===== config.mk =====
export PLATFORM = ihp-sg13g2
export DESIGN_NAME = byte_deserializer
export DESIGN_NICKNAME = d
export VERILOG_FILES = /design/src/rtl/byte_pkg.sv /design/src/rtl/byte_deserializer.sv
export SDC_FILE = /design/constraint.sdc
export NUM_CORES = 1
export LEC_CHECK = 0
export ABC_AREA = 1
export BUFFER_PORTS_ARGS = -buffer_cell sg13g2_buf_2
export CAP_MARGIN = 20
export CORE_AREA = 18 18 81 84
export CTS_BUF_LIST = sg13g2_buf_4
export CTS_CLUSTER_SIZE = 5
export DETAILED_ROUTE_END_ITERATION = 8
export DIE_AREA = 0 0 99 102
export PLACE_DENSITY = 0.72
export SLEW_MARGIN = 20
export SYNTH_ARGS = -nofsm -noshare
export SYNTH_HDL_FRONTEND = slang
export SYNTH_SLANG_ARGS = --single-unit

===== constraint.sdc =====
create_clock -name clk -period 2 [get_ports clk]
set_clock_uncertainty 0.15 [all_clocks]
set_input_delay 0.1 -clock clk [delete_from_list [all_inputs] [get_ports clk]]
set_output_delay 0.1 -clock clk [all_outputs]
set_load 0.02 [all_outputs]

===== src/rtl/byte_pkg.sv =====
// Shared widths and FSM state type for the byte deserializer.
package byte_pkg;
  localparam int BYTE_W = 8;
  localparam int CNT_W  = 3;

  typedef enum logic [1:0] {
    IDLE   = 2'd0,
    SHIFT  = 2'd1,
    PARITY = 2'd2
  } deser_state_t;
endpackage


===== src/rtl/byte_deserializer.sv =====
// Serial-to-byte deserializer with framed start marker, output handshake and sticky error flags.
// Optional even-parity ninth bit is enabled by defining PARITY_CHECK_EN.
module byte_deserializer
  import byte_pkg::*;
#(
  parameter bit LSB_FIRST = 1'b1
) (
  input  logic              clk,
  input  logic              reset_n,
  input  logic              sin,
  input  logic              sin_valid,
  input  logic              sin_start,
  output logic [BYTE_W-1:0] out_data,
  output logic              out_valid,
  input  logic              out_ready,
  output logic              overrun,
  output logic              parity_err,
  input  logic              clear_err
);

  deser_state_t      state, state_nxt;
  logic [CNT_W-1:0]  count, count_nxt;
  logic [BYTE_W-1:0] sreg, sreg_nxt;
  logic              done;
  logic [BYTE_W-1:0] done_data;
  logic              drop;
`ifdef PARITY_CHECK_EN
  logic              parity_bad;
  logic              parity_err_q;
`endif

  function automatic logic [BYTE_W-1:0] shift_in(input logic [BYTE_W-1:0] cur, input logic b);
    return LSB_FIRST ? {b, cur[BYTE_W-1:1]} : {cur[BYTE_W-2:0], b};
  endfunction

  function automatic logic [BYTE_W-1:0] first_bit(input logic b);
    return LSB_FIRST ? {b, {(BYTE_W-1){1'b0}}} : {{(BYTE_W-1){1'b0}}, b};
  endfunction

  always_ff @(posedge clk or negedge reset_n) begin
    if (!reset_n) begin
      state <= IDLE;
      count <= '0;
      sreg  <= '0;
    end else begin
      state <= state_nxt;
      count <= count_nxt;
      sreg  <= sreg_nxt;
    end
  end

  // A qualified start marker restarts the frame from any state.
  always_comb begin
    state_nxt = state;
    count_nxt = count;
    sreg_nxt  = sreg;
    done      = 1'b0;
    done_data = sreg;
`ifdef PARITY_CHECK_EN
    parity_bad = 1'b0;
`endif
    if (sin_valid) begin
      if (sin_start) begin
        state_nxt = SHIFT;
        count_nxt = CNT_W'(1);
        sreg_nxt  = first_bit(sin);
      end else begin
        case (state)
          SHIFT: begin
            sreg_nxt  = shift_in(sreg, sin);
            count_nxt = count + CNT_W'(1);
            if (count == CNT_W'(BYTE_W - 1)) begin
`ifdef PARITY_CHECK_EN
              state_nxt = PARITY;
`else
              state_nxt = IDLE;
              done      = 1'b1;
              done_data = sreg_nxt;
`endif
            end
          end
`ifdef PARITY_CHECK_EN
          PARITY: begin
            state_nxt  = IDLE;
            done       = 1'b1;
            done_data  = sreg;
            parity_bad = (sin != ^sreg);
          end
`endif
          default: ;
        endcase
      end
    end
  end

  // A completed byte is dropped only if the held byte is not leaving this cycle.
  assign drop = done && out_valid && !out_ready;

  always_ff @(posedge clk or negedge reset_n) begin
    if (!reset_n) begin
      out_data  <= '0;
      out_valid <= 1'b0;
      overrun   <= 1'b0;
    end else begin
      if (done && !drop) begin
        out_data  <= done_data;
        out_valid <= 1'b1;
      end else if (out_valid && out_ready) begin
        out_valid <= 1'b0;
      end
      overrun <= drop ? 1'b1 : (clear_err ? 1'b0 : overrun);
    end
  end

`ifdef PARITY_CHECK_EN
  always_ff @(posedge clk or negedge reset_n) begin
    if (!reset_n) begin
      parity_err_q <= 1'b0;
    end else begin
      parity_err_q <= parity_bad ? 1'b1 : (clear_err ? 1'b0 : parity_err_q);
    end
  end
  assign parity_err = parity_err_q;
`else
  assign parity_err = 1'b0;
`endif

endmodule


==> impl_metrics.py, run 1 <==
metrics = {
    "cells_and_area": {
        "areaGrowthSynthToFinish_pct": 18.22,
        "postLayoutCellArea_um2": 1931,
        "num_antenna_cells": 0,
        "final_nets": 132,
        "proportion_of_layout_cells_with_a_drive_suffix_above_1": 0.1905,
        "final_util": 0.4814,
    },
    "run": {
        "maxCapViolCount": 0,
    },
    "placed_design": {
        "dpl.hpwl_um": 2051,
        "gp_congestion": 0.4759,
        "buffer_ports.inserted": 16,
        "placement.cell_area_um2": 1793,
    },
    "power": {
        "ir_drop_mv": 2.563,
        "power_leakage_nw": 138.0,
        "totalPowerFinal_mw": 1.053,
        "power-per-cell-area_nw_per_um2": 545.6,
    },
    "drt": {
        "route.metal4.wl_um": 31,
        "drt_first_iter_violations": 53,
        "firstDrtPassIters": 4,
        "final_antenna_net_count": 0,
        "wl_per_cell_um": 21.50,
        "wl_metal2_um": 1511,
        "route.metal3.wl_um": 1167,
        "totalWireLength_um": 2709,
        "viasPerCell": 5.468,
        "detailroute.via_count": 689,
        "drc_errors": 0,
    },
    "setup_path": {
        "timing_worst_setup_path_type": "in2reg",
        "worstPathRequired_ps": 1920,
        "crit_path_max_fanout": 8,
        "critical_path.startpoint_type": "input pin",
        "critPathCaptureType": "flop",
        "critPathArrivalTime_ps": 1180,
    },
    "yosys": {
        "yosys.cell_types.count": 16,
        "yosys_warnings": 1,
        "synthFlopType": "dfrbpq_1",
        "synthesis.area_um2": 1633,
        "syn-num-nets": 103,
        "yosysTopAreaCellShare": 0.6300,
        "synth_commonest_cells": "32 x nand2_1, 21 x dfrbpq_1, 12 x nand3_1, 8 x inv_1, 8 x o21ai_1",
        "synth-seq-area-share": 0.6300,
        "synthDominantAreaCellType": "dfrbpq_1",
        "synthMostInstantiatedCell": "nand2_1",
        "post_synth_inst_count": 96,
        "synth.top_cells.by_area": "dfrbpq_1 63%, nand2_1 14%, nand3_1 6.7%",
        "avgSynthCellArea_um2": 17.01,
        "seq_cells_post_synth": 21,
    },
    "clocking": {
        "clock_latency_ps": 190,
        "numCtsBuffers": 5,
        "clockRootBuffer": "buf_4",
        "clk_pin_slew_ps": 40,
        "clock_tree_from_tritoncts": "built",
        "postCtsSetupBuffers": 0,
        "cts.path.max_buffers": 2,
        "resize_count_post_cts": 0,
        "htree_levels": 2,
        "tritoncts_sink_count": 21,
    },
    "floorplan": {
        "n_tap_cell": 0,
        "fp.dieW_um": 99,
        "core_um2": 4010,
        "site_rows": 17,
        "floorplan.initialDensity": 0.4072,
        "num_ports": 18,
        "die_area_um2": 10100,
        "floorplan.die.height_um": 102,
    },
    "timing": {
        "tightestPinTransition_ps": 217.9,
        "grt_setup_unrepaired": "no",
        "finalSetupTns_ps": 0,
        "final-hold-violation-count": 0,
        "finalSetupViolations": 0,
        "timing.fmax_mhz": 793.5,
        "fanout_violations": 0,
        "final.hold.worst_slack_ps": 3.501,
        "period_share": 0.6301,
        "finalCriticalPeriod_ps": 1260,
        "timing.final.max_slew_violations": 0,
        "maxSlewHeadroom": 0.9131,
    },
    "global_route": {
        "first_global_vias": 703,
        "gr-usage-all-layers": 0.04266,
        "grt_pass1_wl_um": 4500,
        "global_route.overflow_total": 0,
        "grt_start_max_net_pins": 9,
        "grt_antenna_before_repair": 0,
    },
    "run_status": {
        "outcome": "complete, no violations",
    },
    "worst_hold_path": {
        "worstHoldPathType": "in2async",
    },
}
==> kinds of logic (layout without fill, tap and decap cells) <==
| family | count (synthesis) | count (layout) | share of synthesized area |
|---|---|---|---|
| AOI/OAI and AO/OA | 10 | 10 | 0.05664 |
| muxes | 1 | 1 | 0.01111 |
| other | 1 | 1 | 0.004445 |
| and+or+nand+nor | 51 | 51 | 0.2467 |
| buffers and inverters | 12 | 42 | 0.05111 |
| DFF | 21 | 21 | 0.6300 |
==> metal layers <==
metal | global-route usage | share of wire
Metal5 | 0 | 0
Metal4 | 0 | 0.011
Metal3 | 0.06726 | 0.43
Metal2 | 0.1072 | 0.56
==> where the power goes <==
group / internal, mW / switching (mW) / total [mW]
logic: 0.0577 / 0.0888 / 0.147
registers: 0.675 / 0.0357 / 0.711
clock network: 0.0967 / 0.0991 / 0.196
total: 0.830 / 0.224 / 1.05
==> placed cells by master (no fill, tap or decap), types with 2 or more instances in the layout <==
cell type | Yosys | final
buf_4 | 1 | 5
nand3_1 | 12 | 12
dfrbpq_1 | 21 | 21
nand2b_1 | 2 | 2
dlygate4sd3_1 | 0 | 3
buf_1 | 2 | 6
nor2_1 | 3 | 3
nand2_1 | 32 | 32
o21ai_1 | 8 | 8
buf_2 | 0 | 16
inv_1 | 8 | 11
==> worst max-delay path: stages <==
cell and delay [ps]:
dlygate4sd3_1 340, buf_2 80, nand2_1 80, nor2_1 170, nand3_1 130, buf_1 170
nand2_1 60, nand2_1 50
==> sequential cells by signal (all words and copies together) (netlist names) <==
name,flops
out_valid,1
sreg,7
overrun,1
count,3
state,1
out_data,8
==> worst paths after layout <==
check	startpoint	to	slack [ps]	cells after the start
setup / recovery	sin_valid	out_data[2]	740	8
hold / removal	reset_n	out_data[2]	4	1
setup reg to reg	state[0]	out_data[2]	860	6
hold reg to reg	out_data[1]	out_data[1]	140	2
max in group asynchronous	reset_n	out_data[6]	1150	3
min in group clk	sin_start	state[0]	0	3
==> area by class of cell <==
| cell class | count | area, um2 |
|---|---|---|
| sequential | 21 | 1029 |
| tie | 1 | 7.258 |
| fill | 243 | 2079 |
| multi-input combinational | 62 | 513.5 |
| timing repair buffer | 25 | 237.7 |
| inverter | 9 | 54.43 |
| clock inverter | 3 | 16.33 |
| clock buffer | 5 | 72.58 |
==> through the flow <==
| stage | setup slack (ps) | cells |
|---|---|---|
| 6_report | 739.7 | 126 |
| 5_1_grt | 644.5 | 126 |
| 4_1_cts | 763.0 | 126 |
| 3_5_place_dp | 891.4 | 115 |
| 3_3_place_gp | 943.6 | 115 |
| 2_1_floorplan | 1076 | 96 |
==> timing repair <==
action,in CTS,in global routing
endpoints found under the setup margin,0,0
hold buffers,3,0
hold endpoints to repair,4,0
(Power assumes the default switching activity.)
==> run 2: changes to the inputs <==
- ABC_AREA: 1 -> 0
- PLACE_DENSITY: 0.72 -> 0.76
- clock period: 2 -> 1.1 ns (I/O delays scaled with it)
==> run 2 against run 1 <==
Utilization rose by 3.1 points. Sequential power rose by 63%. Via count is 1.3% higher. Die area is the same. Non-clock buffer count rose by 7. Register-to-register slack lost 830 ps. Critical path depth fell by 5. Final cell count shrank 7.1%. First-iteration DRC count up 21%. Setup slack lost 710 ps.
==> impl_metrics.py, run 2 <==
metrics = {
    "run_status": {
        "outcome": "complete, no violations",
    },
    "placed_design": {
        "buffer_ports.inserted": 16,
        "gp_congestion": 0.4506,
        "dp_worst_setup_slack_ps": -2.120,
        "dpl.hpwl_um": 2044,
        "placement.cell_area_um2": 1829,
    },
    "drt": {
        "final_antenna_net_count": 0,
        "firstDrtPassIters": 4,
        "route.metal3.wl_um": 1215,
        "detailroute.via_count": 698,
        "totalWireLength_um": 2844,
        "viasPerCell": 5.966,
        "drc_errors": 0,
        "wl_per_cell_um": 24.31,
        "route.metal4.wl_um": 133,
        "wl_metal2_um": 1495,
        "drt_first_iter_violations": 64,
    },
    "yosys": {
        "yosysTopAreaCellShare": 0.6072,
        "synthMuxAreaShare": 0.09637,
        "synthMostInstantiatedCell": "dfrbpq_1",
        "synth-compound-area-share": 0.1219,
        "synthXorXnorAreaFrac": 0,
        "post_synth_inst_count": 82,
        "synthFlopType": "dfrbpq_1",
        "yosys_warnings": 1,
        "synthesis.area_um2": 1695,
        "synth-seq-area-share": 0.6072,
        "yosys.cell_types.count": 20,
        "post_synthesis_simple_gate_area_fraction": 0.1199,
        "synth.top_cells.by_area": "dfrbpq_1 61%, mux2_1 9.6%, o21ai_1 6.4%",
        "synth_comb_area_leader": "compound AO/OA/AOI/OAI gates",
        "synth_commonest_cells": "21 x dfrbpq_1, 12 x o21ai_1, 9 x mux2_1, 9 x nand2_1, 7 x a22oi_1",
        "seq_cells_post_synth": 21,
        "syn-num-nets": 89,
        "avgSynthCellArea_um2": 20.67,
        "synthDominantAreaCellType": "dfrbpq_1",
    },
    "global_route": {
        "grt_pass1_wl_um": 4615,
        "grt_start_max_net_pins": 9,
        "first_global_vias": 728,
        "global_route.overflow_total": 0,
        "gr-usage-all-layers": 0.04297,
        "grt_antenna_before_repair": 0,
    },
    "setup_path": {
        "r2r_depth": 3,
        "worstPathRequired_ps": 1020,
        "timing_worst_setup_path_type": "reg2reg",
        "critical_path.startpoint_type": "flop",
        "critPathArrivalTime_ps": 990,
        "cpMaxStageDelayCell": "and4_2",
        "regToRegSetupSlack_ps": 30,
        "crit_chain": "and2_1, and4_2, mux2_1",
        "cp.depth": 3,
        "worstPathBufferInverterCount": 0,
        "cp_top_family": "simple AND/OR/NAND/NOR gates",
        "crit_path_max_fanout": 8,
        "critPathCaptureType": "flop",
        "regToRegStartpoint": "count[2]",
        "max_stage_delay_ps": 270,
        "critical_path.reg2reg.endpoint": "out_data[4]",
    },
    "power": {
        "power-per-cell-area_nw_per_um2": 833.5,
        "power.share.switching": 0.1814,
        "cellInternalPower_mw": 1.401,
        "power.switching_mw": 0.3105,
        "totalPowerFinal_mw": 1.712,
        "power_leakage_nw": 135.0,
        "clkPwrFrac": 0.203,
        "ir_drop_mv": 6.665,
        "pwr-share-comb": 0.117,
        "sequentialPowerShare": 0.680,
    },
    "cells_and_area": {
        "most_frequent_cells_in_the_layout": "21 x dfrbpq_1, 18 x buf_2, 12 x o21ai_1, 9 x mux2_1, 9 x nand2_1",
        "final_common_cell": "dfrbpq_1",
        "num_antenna_cells": 0,
        "final_util": 0.5122,
        "largest_register": "out_data",
        "postLayoutCellArea_um2": 2054,
        "final_nets": 123,
        "areaGrowthSynthToFinish_pct": 21.20,
        "proportion_of_layout_cells_with_a_drive_suffix_above_1": 0.2137,
        "largest_reg_flops": 8,
        "largest_registers": "out_data x8, sreg x7, count x3",
    },
    "worst_hold_path": {
        "worst_hold_startpoint": "sin_valid",
        "worstHoldEndpoint": "state[0]",
        "hold_path_depth": 4,
        "worstHoldPathType": "in2reg",
    },
    "floorplan": {
        "num_ports": 18,
        "site_rows": 17,
        "fp.dieW_um": 99,
        "n_tap_cell": 0,
        "core_um2": 4010,
        "floorplan.die.height_um": 102,
        "die_area_um2": 10100,
        "floorplan.initialDensity": 0.4226,
    },
    "timing": {
        "pnr_worst_setup_slack_ps": 33.81,
        "grt_setup_unrepaired": "no",
        "timing.final.max_slew_violations": 0,
        "finalSetupTns_ps": 0,
        "period_share": 0.9693,
        "final-hold-violation-count": 0,
        "fanout_violations": 0,
        "finalCriticalPeriod_ps": 1066,
        "finalSetupViolations": 0,
        "timing.fmax_mhz": 937.9,
        "maxSlewHeadroom": 0.9163,
        "tightestPinTransition_ps": 209.9,
    },
    "clocking": {
        "clock_latency_ps": 190,
        "numCtsBuffers": 5,
        "htree_levels": 2,
        "clockRootBuffer": "buf_4",
        "cts.path.max_buffers": 2,
        "clock_tree_from_tritoncts": "built",
        "tritoncts_sink_count": 21,
        "clk_pin_slew_ps": 40,
    },
    "run": {
        "maxCapViolCount": 0,
    },
}
run 2: cell count changes after synthesis, sizes merged, moves of 4 or more:
cell,before,now
a22oi,1,7
mux2,1,9
nand2,33,9
nor2,4,0
inv,9,3
o21ai,8,12
nand3,12,1
run 2: per-stage QoR:
stage,std cells,hold WS (ps)
after CTS,117,7.772
after global routing,117,23.07
after global placement,101,91.20
after detailed placement,101,105.3
final,117,14.72
after floorplan,82,2.008
run 2: how the worst max path moves through the flow:
| stage | start | to | slack [ps] |
|---|---|---|---|
| after detailed placement | count[2] | out_data[4] | -2 |
| after floorplan | count[0] | out_data[0] | 80 |
| after global routing | out_valid | overrun | 1 |
| after global placement | count[2] | out_data[0] | 40 |
| final | count[2] | out_data[4] | 30 |
| after CTS | count[2] | out_data[4] | 30 |
run 2: tightest hold or removal path, stage by stage:
cell	delay, ps
buf_2	90
nand4_1	60
a22oi_1	60
inv_1	30
run 2: area by class of cell:
cell class                      count  area (um2)
Clock buffer                        5       72.58
Clock inverter                      3       16.33
Fill cell                         221        1956
Inverter                            3       16.33
Multi-Input combinational cell     52       575.2
Sequential cell                    21        1029
Tie cell                            1       7.258
Timing Repair Buffer               32       337.5
run 2: cell families after synthesis:
family	Yosys count
buffers and inverters	8
multiplexers	9
other	1
flip-flops	21
AO/OA/AOI/OAI	21
AND/OR/NAND/NOR	22
run 2: power by group through the flow:
stage / registers (mW) / logic [mW] / clock network (mW)
after floorplan: 1.20 / 0.0867 / 0
after global placement: 1.18 / 0.175 / 0
after detailed placement: 1.18 / 0.180 / 0
after CTS: 1.17 / 0.196 / 0.355
after global routing: 1.17 / 0.221 / 0.388
final: 1.16 / 0.201 / 0.347
run 2: per-layer routing:
metal | vias up | part of all wire | GRT usage
Metal1 | 373 | - | -
Metal2 | 298 | 0.53 | 0.1077
Metal3 | 27 | 0.43 | 0.06689
Metal4 | 0 | 0.047 | 0.001410
Metal5 | - | 0 | 0
run 2: what timing repair did:
| item | CTS | global route |
|---|---|---|
| hold endpoints to repair | 9 | 0 |
| endpoints found under the setup margin | 7 | 1 |
| resized for setup | 1 | 2 |
| setup buffers | 0 | 0 |
| hold buffers | 8 | 0 |
==> run 3: changes to the inputs <==
- PLACE_DENSITY: 0.76 -> 0.73
- clock period: 1.1 -> 1.11 ns (I/O delays scaled with it)
==> run 3 against run 2 <==
Clock power is 2% lower. Cell area is 0.44% lower. Worst hold slack worse by 1.7 ps. Sequential cell count stayed put. Largest cell class unchanged.
==> impl_metrics.py, run 3 (same netlist as run 2, synthesis figures left out) <==
metrics = {
    "run_status": {
        "outcome": "complete, no violations",
    },
    "setup_path": {
        "regToRegStartpoint": "count[2]",
        "crit_path_max_fanout": 8,
        "critPathArrivalTime_ps": 980,
        "critical_path.startpoint_type": "flop",
        "regToRegSetupSlack_ps": 50,
        "timing_worst_setup_path_type": "reg2reg",
        "critPathCaptureType": "flop",
        "worstPathRequired_ps": 1030,
        "critical_path.reg2reg.endpoint": "out_data[3]",
        "r2r_depth": 3,
    },
    "timing": {
        "tightestPinTransition_ps": 167.8,
        "finalCriticalPeriod_ps": 1062,
        "maxSlewHeadroom": 0.9331,
        "finalSetupViolations": 0,
        "timing.final.max_slew_violations": 0,
        "period_share": 0.9569,
        "timing.fmax_mhz": 941.5,
        "final.hold.worst_slack_ps": 12.97,
        "fanout_violations": 0,
        "final-hold-violation-count": 0,
        "grt_setup_unrepaired": "no",
        "finalSetupTns_ps": 0,
    },
    "cells_and_area": {
        "final_common_cell": "dfrbpq_1",
        "areaGrowthSynthToFinish_pct": 20.66,
        "largest_reg_flops": 8,
        "final_nets": 124,
        "largest_registers": "out_data x8, sreg x7, count x3",
        "proportion_of_layout_cells_with_a_drive_suffix_above_1": 0.1949,
        "largest_register": "out_data",
        "num_antenna_cells": 0,
        "most_frequent_cells_in_the_layout": "21 x dfrbpq_1, 16 x buf_2, 12 x o21ai_1, 10 x buf_1",
        "final_util": 0.5100,
    },
    "clocking": {
        "htree_levels": 2,
        "cts.path.max_buffers": 2,
        "tritoncts_sink_count": 21,
        "numCtsBuffers": 5,
        "clockRootBuffer": "buf_4",
        "clock_tree_from_tritoncts": "built",
        "clk_pin_slew_ps": 40,
        "clock_latency_ps": 190,
    },
    "global_route": {
        "first_global_vias": 750,
        "grt_antenna_before_repair": 0,
        "grt_start_max_net_pins": 9,
        "metal3_usage": 0.07172,
        "use_metal2": 0.1001,
        "global_route.overflow_total": 0,
        "gr-usage-all-layers": 0.04234,
        "grt.busiest_layer": "Metal2",
        "grt_pass1_wl_um": 4564,
        "grtUsagemetal4": 0,
    },
    "placed_design": {
        "buffer_ports.inserted": 16,
        "gp_congestion": 0.5116,
        "dpl.hpwl_um": 2081,
    },
    "power": {
        "ir_drop_mv": 4.077,
        "totalPowerFinal_mw": 1.688,
        "power.share.switching": 0.1793,
        "power.switching_mw": 0.3026,
        "pwr-share-comb": 0.114,
        "clkPwrFrac": 0.201,
        "cellInternalPower_mw": 1.386,
        "sequentialPowerShare": 0.685,
        "power_leakage_nw": 132.3,
        "power-per-cell-area_nw_per_um2": 825.6,
    },
    "drt": {
        "viasPerCell": 5.924,
        "final_antenna_net_count": 0,
        "totalWireLength_um": 2801,
        "detailroute.via_count": 699,
        "drc_errors": 0,
        "firstDrtPassIters": 4,
        "wl_per_cell_um": 23.74,
        "drt_first_iter_violations": 110,
    },
    "run": {
        "maxCapViolCount": 0,
    },
    "floorplan": {
        "die_area_um2": 10100,
        "floorplan.initialDensity": 0.4226,
        "core_um2": 4010,
        "site_rows": 17,
        "floorplan.die.height_um": 102,
        "n_tap_cell": 0,
        "num_ports": 18,
        "fp.dieW_um": 99,
    },
    "worst_hold_path": {
        "hold_path_depth": 4,
        "worstHoldPathType": "in2reg",
        "worstHoldEndpoint": "state[0]",
        "worst_hold_startpoint": "sin_valid",
    },
}
==> run 3: cell count changes in the layout (fill, tap and decap cells not counted), sizes merged <==
cell,before,now
buf,29,31
dlygate4sd2,0,2
dlygate4sd3,8,5
==> run 3: power groups by stage <==
stage	logic, mW	clock network (mW)	registers (mW)
final	0.192	0.340	1.16
after global routing	0.213	0.384	1.16
after CTS	0.192	0.351	1.16
after detailed placement	0.178	0	1.17
after global placement	0.173	0	1.17
after floorplan	0.0859	0	1.19
==> run 3: worst max-delay path, cell delays in order, from the launching register on <==
cell      delay [ps]
dfrbpq_1         220
and2_1           110
and4_2           280
mux2_1           190
==> run 3: routing by layer <==
layer,vias up,part of all wire,wire length [um]
Metal4,0,0.017,47
Metal3,11,0.45,1250
Metal2,312,0.54,1503
Metal5,-,0,0
Metal1,376,-,-
==> run 3: how the worst max path moves through the flow <==
| stage | cells after the start | slack (ps) | from | end |
|---|---|---|---|---|
| 2_1_floorplan | 4 | 90 | count[0] | out_data[0] |
| 3_3_place_gp | 3 | 40 | count[2] | out_data[1] |
| 3_5_place_dp | 3 | -7 | count[2] | out_data[3] |
| 4_1_cts | 3 | 40 | out_valid | overrun |
| 5_1_grt | 3 | 3 | count[2] | out_data[3] |
| 6_report | 3 | 50 | count[2] | out_data[3] |
==> run 3: cell type report <==
type / count / area [um2]
repair buffers: 33 / 328.4
multi-input cells: 52 / 575.2
tie cells: 1 / 7.258
clock inverters: 3 / 16.33
flip-flops and latches: 21 / 1029
clock buffers: 5 / 72.58
fillers: 232 / 1965
inverters: 3 / 16.33
==> run 3: timing repair <==
item                       CTS  global route
resized for setup            1             2
hold buffers                 7             0
setup buffers                0             1
setup endpoints to repair    3             2
hold endpoints to repair    12             0
pin swaps                    0             2
==> run 3: through the flow <==
step / setup slack (ps) / std cells / instance area [um2]
finish: 47.81 / 118 / 2045
global placement: 35.80 / 102 / 1836
CTS: 42.05 / 117 / 2041
global route: 2.656 / 118 / 2045
detailed placement: -6.646 / 102 / 1836
floorplan: 92.00 / 82 / 1695
